File: src/rtl/n64_pkg.sv
// Joybus shared definitions: FSM state encoding and error codes.
// Used by the receiver and the upcoming Joybus transmitter.
package n64_pkg;

  typedef enum logic [2:0] {
    S_IDLE,
    S_ARMED,
    S_LOW,
    S_HIGH,
    S_DONE,
    S_ERR
  } state_t;

  localparam logic [1:0] ERR_NONE         = 2'b00;
  localparam logic [1:0] ERR_LOW_TOO_LONG = 2'b01;
  localparam logic [1:0] ERR_SHORT_FRAME  = 2'b10;
  localparam logic [1:0] ERR_NO_STOP      = 2'b11;

endpackage

File: src/rtl/n64_line_sync.sv
// Joybus line synchroniser, optional glitch filter, edge pulses.
// Macro N64_RX_GLITCH_FILTER_EN enables the 3-cycle stability filter.
module n64_line_sync (
  input  logic clk,
  input  logic rst_n,
  input  logic gpio_line,
  output logic line_s,
  output logic fall_p,
  output logic rise_p
);

  logic [1:0] sync_q;
  logic       prev_q;

  // two-flop synchroniser; line idles high
  always_ff @(posedge clk) begin
    if (!rst_n) sync_q <= 2'b11;
    else        sync_q <= {sync_q[0], gpio_line};
  end

`ifdef N64_RX_GLITCH_FILTER_EN
  logic [1:0] hist_q;
  logic       filt_q;

  // follow the line only after 3 equal samples in a row
  always_ff @(posedge clk) begin
    if (!rst_n) begin
      hist_q <= 2'b11;
      filt_q <= 1'b1;
    end else begin
      hist_q <= {hist_q[0], sync_q[1]};
      if ({hist_q, sync_q[1]} == 3'b000)
        filt_q <= 1'b0;
      else if ({hist_q, sync_q[1]} == 3'b111)
        filt_q <= 1'b1;
    end
  end

  assign line_s = filt_q;
`else
  assign line_s = sync_q[1];
`endif

  // previous level for edge detection
  always_ff @(posedge clk) begin
    if (!rst_n) prev_q <= 1'b1;
    else        prev_q <= line_s;
  end

  assign fall_p = prev_q & ~line_s;
  assign rise_p = ~prev_q & line_s;

endmodule

File: src/rtl/n64_joybus_rx.sv
// Joybus receiver: pulse-width bit decode, stop-bit check, typed errors.
// Optional macro N64_RX_GLITCH_FILTER_EN adds an input glitch filter.
module n64_joybus_rx #(
  parameter int NUM_BITS     = 32,
  parameter int CNT_W        = 10,
  parameter int BIT_THRESH   = 200,
  parameter int MAX_LOW      = 400,
  parameter int IDLE_TIMEOUT = 600
) (
  input  logic                clk,
  input  logic                rst_n,
  input  logic                enable,
  input  logic                gpio_line,
  output logic                busy,
  output logic                data_valid,
  output logic [NUM_BITS-1:0] data,
  output logic                error,
  output logic [1:0]          err_code
);

  import n64_pkg::*;

  localparam int BC_W = $clog2(NUM_BITS + 1);

  typedef logic [CNT_W-1:0] cnt_t;
  typedef logic [BC_W-1:0]  bcnt_t;

  localparam cnt_t  CNT_MAX  = '1;
  localparam cnt_t  CNT_ONE  = cnt_t'(1);
  localparam cnt_t  THRESH   = cnt_t'(BIT_THRESH);
  localparam cnt_t  LOW_LIM  = cnt_t'(MAX_LOW);
  localparam cnt_t  IDLE_LIM = cnt_t'(IDLE_TIMEOUT);
  localparam bcnt_t FULL     = bcnt_t'(NUM_BITS);

  if (IDLE_TIMEOUT + 1 > (2 ** CNT_W) - 1) begin : g_cnt_w_chk
    $error("CNT_W too narrow to count past IDLE_TIMEOUT");
  end
  if (NUM_BITS < 1 || NUM_BITS > 64) begin : g_bits_chk
    $error("NUM_BITS must be 1..64");
  end

  state_t        state_q, state_d;
  cnt_t          cnt_q, cnt_inc;
  bcnt_t         bit_cnt_q;
  logic [NUM_BITS-1:0] data_q;
  logic [1:0]    err_code_q;
  logic          line_s, fall_p, rise_p;
  logic          full, low_over, high_over;

  n64_line_sync u_sync (
    .clk       (clk),
    .rst_n     (rst_n),
    .gpio_line (gpio_line),
    .line_s    (line_s),
    .fall_p    (fall_p),
    .rise_p    (rise_p)
  );

  assign cnt_inc   = (cnt_q == CNT_MAX) ? cnt_q : cnt_q + CNT_ONE;
  assign full      = (bit_cnt_q == FULL);
  assign low_over  = (cnt_q > LOW_LIM);
  assign high_over = (cnt_q > IDLE_LIM) && line_s;

  // state register
  always_ff @(posedge clk) begin
    if (!rst_n) state_q <= S_IDLE;
    else        state_q <= state_d;
  end

  // next-state logic
  always_comb begin
    state_d = state_q;
    unique case (state_q)
      S_IDLE:  if (enable) state_d = S_ARMED;
      S_ARMED: if (fall_p) state_d = S_LOW;
      S_LOW: begin
        if (low_over)    state_d = S_ERR;
        else if (rise_p) state_d = full ? S_DONE : S_HIGH;
      end
      S_HIGH: begin
        if (fall_p)         state_d = S_LOW;
        else if (high_over) state_d = S_ERR;
      end
      S_DONE:  state_d = S_IDLE;
      S_ERR:   state_d = S_IDLE;
      default: state_d = S_IDLE;
    endcase
  end

  // outputs decoded from state
  always_comb begin
    busy       = (state_q == S_ARMED) || (state_q == S_LOW) ||
                 (state_q == S_HIGH);
    data_valid = (state_q == S_DONE);
    error      = (state_q == S_ERR);
  end

  // pulse counter, bit counter, shift register, error code
  always_ff @(posedge clk) begin
    if (!rst_n) begin
      cnt_q      <= '0;
      bit_cnt_q  <= '0;
      data_q     <= '0;
      err_code_q <= ERR_NONE;
    end else begin
      unique case (state_q)
        S_IDLE: begin
          if (enable) begin
            cnt_q      <= '0;
            bit_cnt_q  <= '0;
            data_q     <= '0;
            err_code_q <= ERR_NONE;
          end
        end
        S_ARMED: if (fall_p) cnt_q <= CNT_ONE;
        S_LOW: begin
          if (low_over) begin
            err_code_q <= ERR_LOW_TOO_LONG;
          end else if (rise_p && !full) begin
            data_q    <= (data_q << 1) |
                         NUM_BITS'(cnt_q < THRESH);
            bit_cnt_q <= bit_cnt_q + bcnt_t'(1);
            cnt_q     <= CNT_ONE;
          end else begin
            cnt_q <= cnt_inc;
          end
        end
        S_HIGH: begin
          if (fall_p)
            cnt_q <= CNT_ONE;
          else if (high_over)
            err_code_q <= full ? ERR_NO_STOP : ERR_SHORT_FRAME;
          else
            cnt_q <= cnt_inc;
        end
        default: ;
      endcase
    end
  end

  assign data     = data_q;
  assign err_code = err_code_q;

endmodule
File: config.mk
export PLATFORM = asap7
export DESIGN_NAME = n64_joybus_rx
export DESIGN_NICKNAME = d
export VERILOG_FILES = /design/src/rtl/n64_pkg.sv /design/src/rtl/n64_line_sync.sv /design/src/rtl/n64_joybus_rx.sv
export SDC_FILE = /design/constraint.sdc
export NUM_CORES = 1
export LEC_CHECK = 0
export BUFFER_PORTS_ARGS = -buffer_cell BUFx2_ASAP7_75t_R
export CORE_MARGIN = 1.2
export CORE_UTILIZATION = 24
export CORNER = TC
export CTS_BUF_LIST = BUFx16f_ASAP7_75t_R
export DETAILED_ROUTE_END_ITERATION = 8
export PLACE_DENSITY_LB_ADDON = 0.12
export RECOVER_POWER = 25
export SLEW_MARGIN = 20
export SYNTH_ARGS = -nofsm -noshare
export SYNTH_HDL_FRONTEND = slang
export SYNTH_SLANG_ARGS = --single-unit
File: constraint.sdc
# times in ps, capacitances in fF
create_clock -name clk -period 460 [get_ports clk]
set_clock_uncertainty 15 [all_clocks]
set_input_delay 23 -clock clk [delete_from_list [all_inputs] [get_ports clk]]
set_output_delay 23 -clock clk [all_outputs]
set_load 2 [all_outputs]
==> impl_metrics.py, run 1 <==
metrics = {
    "run_status": {
        "status": "completed",
    },
    "yosys": {
        "syn_inst": 363,
        "syn_area_per_cell_um2": 0.121,
        "yosysWarnings": 1,
        "synth_top_area_share_pct": 37.2,
        "synth_area_leaders": "DFFHQNx1 (37%), OA21x2 (10%), AND3x1 (9.0%)",
        "synth.most_common_cell": "DFFHQNx1",
        "ys_seq_elements": 56,
        "synth_cell_types": 31,
        "syn_nets": 367,
        "async_flop_share_pct": 0,
        "synthFlopType": "DFFHQNx1",
        "synth-seq-area-share_pct": 37.2,
        "yosys.area.top_type": "DFFHQNx1",
        "synth_area_um2": 43.9,
        "ys_top_cells_by_count": "DFFHQNx1 (56), INVx1 (54), AND3x1 (45)",
    },
    "final_layout": {
        "final_core_util_pct": 28.1,
        "layout.nets": 396,
        "area.sequential_um2": 16.3,
        "syn_to_final_growth_pct": 13.6,
        "design_area_um2": 49.9,
        "multi_input_comb_area_um2": 23.1,
        "fill_cells": 826,
        "n_antenna_cell": 0,
        "drive_gt1_share_pct": 42.2,
    },
    "worst_setup_path": {
        "arrival_ps": 389,
        "criticalPathCategory": "register to register",
        "path_depth": 7,
        "crit_path_start_kind": "register",
        "crit_path_cell_trace": "AND4x1, AND5x2, AOI211x1, OR4x1, BUFx3, OR5x1, OAI21x1",
        "r2r_start": "cnt_q[5]$_SDFFE_PN0P_",
        "critPathMaxStageDelay_ps": 68,
        "cp-startpoint": "cnt_q[5]$_SDFFE_PN0P_",
        "endpoint_kind": "register",
        "critPathBufInv": 1,
        "crit_slowest_cell": "DFFHQNx1",
        "worstPathMaxFanout": 19,
        "path_delay_family": "simple AND/OR/NAND/NOR gates",
        "required_ps": 476,
        "r2r_cells": 7,
    },
    "sta": {
        "period_share_pct": 81.0,
        "slew_violations": 0,
        "tightest_slew_ps": 127,
        "relSlewSlack_pct": 60.4,
        "hold_violations": 0,
        "grt_setup_unrepaired": "false",
        "setup_viol": 0,
        "layout_min_cycle_time_ps": 373,
        "setup_tns_ps": 0,
        "fmax_mhz": 2680,
    },
    "clock_tree": {
        "cts_buffers": 5,
        "clk_latency_ps": 42,
        "cts_tree": "built",
        "cts_buffer_depth": 2,
        "cts_setup_buffers": 0,
        "path_clk_slew_ps": 14,
        "htree_levels": 2,
        "cts.sinks": 56,
        "cts_root_buf": "BUFx16f",
    },
    "grt": {
        "grt_pass1_vias": 2937,
        "grt_start_max_net_pins": 38,
        "grt-ovfl-total": 0,
        "track_usage_pct": 4.46,
        "grt_pass1_wl_um": 1440,
    },
    "pwr": {
        "power_per_cell_area_nw_per_um2": 9320,
        "vdd_drop_max_v": 0.00269,
        "total_power_uw": 465,
        "leakage_nw": 49.8,
    },
    "die": {
        "chipWidth_um": 15.9,
        "io_pins": 41,
        "die_y_um": 15.9,
        "start_util_pct": 24.7,
        "placementRows": 49,
        "core-area_um2": 178,
        "die_area_um2": 254,
    },
    "run": {
        "maxCapViolations": 0,
    },
    "place": {
        "place_congestion": 0.524,
        "io_buffers": 40,
        "hpwl_um": 611,
        "placed_area_um2": 48.0,
    },
    "drt": {
        "wl_per_cell_um": 1.86,
        "wirelength_um": 912,
        "drtPass1Iterations": 4,
        "m3WireLength_um": 419,
        "drt_iter0_drc": 69,
        "antenna_left": 0,
        "drt-vias-per-instance": 6.29,
        "wl_m2_um": 413,
        "drc_errors": 0,
        "wl_m4_um": 55,
        "num_vias": 3088,
    },
    "hold_path": {
        "holdCritStartpoint": "gpio_line",
        "min_delay_path_depth": 3,
        "hold_class": "primary input to register",
    },
}
## layer usage
metal  GRT usage, %  part of all wire, %
M7                0                    0
M6                0                    0
M4             1.38                  6.0
M3             8.61                   46
M2             10.5                   45
M5             1.24                  2.5
## metrics by stage
step           hold WS [ps]  instances  worst slack [ps]
2_1_floorplan          18.1        363               107
3_3_place_gp           31.0        482              83.8
3_5_place_dp           31.9        482              79.4
4_1_cts                3.04        491              84.4
5_1_grt                3.64        491              69.3
6_report               4.91        491              87.3
## layout make-up
cell class,instances,share of cell area [%]
multi-input combinational,229,46.2
timing repair buffer,46,6.84
inverter,54,4.73
tap,98,5.73
sequential,56,32.7
clock inverter,3,0.555
clock buffer,5,3.21
## worst paths after layout
path	end	slack, ps
min reg2reg	u_sync.sync_q[1]$_SDFF_PN1_	32
max reg2reg	cnt_q[1]$_SDFFE_PN0P_	87
max	cnt_q[1]$_SDFFE_PN0P_	87
min	u_sync.sync_q[0]$_SDFF_PN1_	5
## report_power, final
part | internal (mW) | switching (mW) | leakage (nW) | total, mW
Sequential | 0.155 | 0.0104 | 12.3 | 0.166
Combinational | 0.0576 | 0.103 | 34.6 | 0.161
Clock | 0.0790 | 0.0593 | 2.89 | 0.138
Total | 0.292 | 0.173 | 49.8 | 0.465
## flip-flops by register name, indices dropped and copies added, names as in the netlist
name	count
data	32
cnt_q	10
bit_cnt_q	6
state_q	3
err_code	2
u_sync.sync_q	2
u_sync.prev_q	1
## cell families (layout without fill, tap and decap cells)
kind of cell / count (synthesis) / after routing / synth area share [%]
compound gates: 93 / 93 / 23.8
buf+inv: 78 / 108 / 10.4
flops: 56 / 56 / 37.2
simple gates: 136 / 136 / 28.7
## cells in the final DEF (no fill, tap or decap), types with 6 or more instances in the layout
cell type / n
OAI21x1: 8
AND2x2: 36
OR2x2: 13
AND3x1: 45
INVx1: 54
OA21x2: 44
NOR2x1: 6
AO21x1: 10
OR3x1: 11
BUFx2: 42
OA211x2: 13
DFFHQNx1: 56
NAND2x1: 8
## worst reg2reg max path: stages, from the launching register on
cell      delay, ps
DFFHQNx1         68
AND4x1           43
AND5x2           46
AOI211x1         39
OR4x1            47
BUFx3            34
OR5x1            60
OAI21x1          10
## timing repair
item | CTS | global route
resized for setup | 0 | 0
hold endpoints to repair | 1 | 0
hold buffers | 1 | 0
No activity file was read; power rests on OpenSTA's default activity.
==> inputs of run 2 (changes only) <==
- clock period: 460 -> 350 ps (I/O delays scaled with it)
==> impl_metrics.py, run 2 (synthesis gave the netlist of run 1 again) <==
metrics = {
    "sta": {
        "setup_viol": 0,
        "tightest_slew_ps": 89.1,
        "hold_violations": 0,
        "fmax_mhz": 2950,
        "grt_setup_unrepaired": "false",
        "layout_min_cycle_time_ps": 339,
        "relSlewSlack_pct": 72.2,
        "period_share_pct": 97.0,
        "slew_violations": 0,
        "setup_tns_ps": 0,
    },
    "pwr": {
        "vdd_drop_max_v": 0.00371,
        "power_per_cell_area_nw_per_um2": 12600,
        "leakage_nw": 53.7,
        "total_power_uw": 655,
    },
    "hold_path": {
        "hold_end": "u_sync.sync_q[1]$_SDFF_PN1_",
        "hold_class": "primary input to register",
        "holdCritStartpoint": "rst_n",
        "min_delay_path_depth": 3,
    },
    "die": {
        "die_area_um2": 254,
        "chipWidth_um": 15.9,
        "placementRows": 49,
        "start_util_pct": 24.7,
        "core-area_um2": 178,
        "io_pins": 41,
        "die_y_um": 15.9,
    },
    "worst_setup_path": {
        "critPathMaxStageDelay_ps": 55,
        "endpoint_kind": "register",
        "crit_path_start_kind": "register",
        "criticalPathCategory": "register to register",
        "required_ps": 371,
        "worstPathMaxFanout": 18,
        "timing.rr.end": "cnt_q[8]$_SDFFE_PN0P_",
        "r2r_start": "cnt_q[1]$_SDFFE_PN0P_",
        "crit_path_cell_trace": "AND4x1, AND5x2, AOI211x1, OR4x1, BUFx6f, AO21x1, OA211x2",
        "r2r_cells": 7,
        "arrival_ps": 360,
        "rrSetupSlack_ps": 11,
        "crit_slowest_cell": "DFFHQNx1",
    },
    "drt": {
        "wirelength_um": 951,
        "num_vias": 3170,
        "drt_iter0_drc": 56,
        "drc_errors": 0,
        "drt-vias-per-instance": 6.23,
        "antenna_left": 0,
        "wl_per_cell_um": 1.87,
        "drtPass1Iterations": 3,
    },
    "grt": {
        "grt_pass1_vias": 2983,
        "grt_pass1_wl_um": 1490,
        "grt-ovfl-total": 0,
        "grt_start_max_net_pins": 48,
        "track_usage_pct": 4.64,
    },
    "place": {
        "place_congestion": 0.530,
        "io_buffers": 40,
        "placed_area_um2": 49.6,
        "hpwl_um": 667,
    },
    "final_layout": {
        "final_cell_mix": "DFFHQNx1 (56), INVx1 (55), AND3x1 (45)",
        "final_core_util_pct": 29.2,
        "layout.nets": 414,
        "final_common_cell": "DFFHQNx1",
        "drive_gt1_share_pct": 44.5,
        "n_antenna_cell": 0,
        "fill_cells": 860,
        "largest_reg_flops": 32,
        "design_area_um2": 51.9,
        "syn_to_final_growth_pct": 18.2,
    },
    "run": {
        "maxCapViolations": 0,
    },
    "clock_tree": {
        "clk_latency_ps": 43,
        "cts.sinks": 56,
        "cts_root_buf": "BUFx16f",
        "path_clk_slew_ps": 15,
        "cts_buffers": 5,
        "cts_tree": "built",
        "htree_levels": 2,
        "cts_buffer_depth": 2,
    },
    "run_status": {
        "status": "completed",
    },
}
run 2: how the worst max path moves through the flow:
stage / startpoint / endpoint / slack, ps / cells after the start
after floorplan: cnt_q[5]$_SDFFE_PN0P_ / cnt_q[9]$_SDFFE_PN0P_ / 1 / 8
after global placement: cnt_q[1]$_SDFFE_PN0P_ / cnt_q[5]$_SDFFE_PN0P_ / 14 / 7
after detailed placement: cnt_q[2]$_SDFFE_PN0P_ / cnt_q[5]$_SDFFE_PN0P_ / 11 / 7
after CTS: cnt_q[1]$_SDFFE_PN0P_ / cnt_q[8]$_SDFFE_PN0P_ / 10 / 7
after global routing: cnt_q[1]$_SDFFE_PN0P_ / cnt_q[8]$_SDFFE_PN0P_ / 5 / 7
final: cnt_q[1]$_SDFFE_PN0P_ / cnt_q[8]$_SDFFE_PN0P_ / 11 / 7
run 2: repair_timing:
action,in CTS,in global routing
endpoints found under the hold margin,3,0
hold buffers,3,0
setup buffers,0,1
gates resized for setup,0,0
endpoints found under the setup margin,0,1
run 2: layout make-up:
class                   instances  area [um2]  area share [%]
repair buffers                 64        5.26            10.1
well taps                      98        2.86            5.50
flip-flops and latches         56        16.3            31.4
clock inverters                 2       0.146           0.281
multi-input cells             229        23.1            44.4
clock buffers                   6        1.92            3.70
inverters                      54        2.36            4.55
run 2: routing by layer:
metal | routed length, um | global-route usage (%) | share of wire [%]
M2 | 414 | 10.4 | 44
M3 | 453 | 9.25 | 48
M4 | 57 | 1.43 | 6.0
M5 | 26 | 1.44 | 2.7
M6 | 0 | 0 | 0
M7 | 0 | 0 | 0
run 2: critical path: cells and delay by family (launching register included):
kind | cells | cell delay (ps)
DFF | 1 | 55
AOI/OAI and AO/OA | 3 | 96
and+or+nand+nor | 3 | 130
buffers and inverters | 1 | 28
run 2: through the flow:
stage,worst slack (ps),hold slack [ps],cells
after global placement,13.8,29.0,497
after detailed placement,10.7,29.2,497
after global routing,4.71,10.4,509
after floorplan,1.16,12.6,363
after CTS,9.50,6.67,508
final,10.6,7.06,509
run 2: where the power goes:
part | switching [mW] | leakage [nW] | internal (mW) | total, mW
Clock | 0.0781 | 3.22 | 0.121 | 0.199
Combinational | 0.145 | 38.2 | 0.0974 | 0.243
Sequential | 0.00916 | 12.3 | 0.204 | 0.213
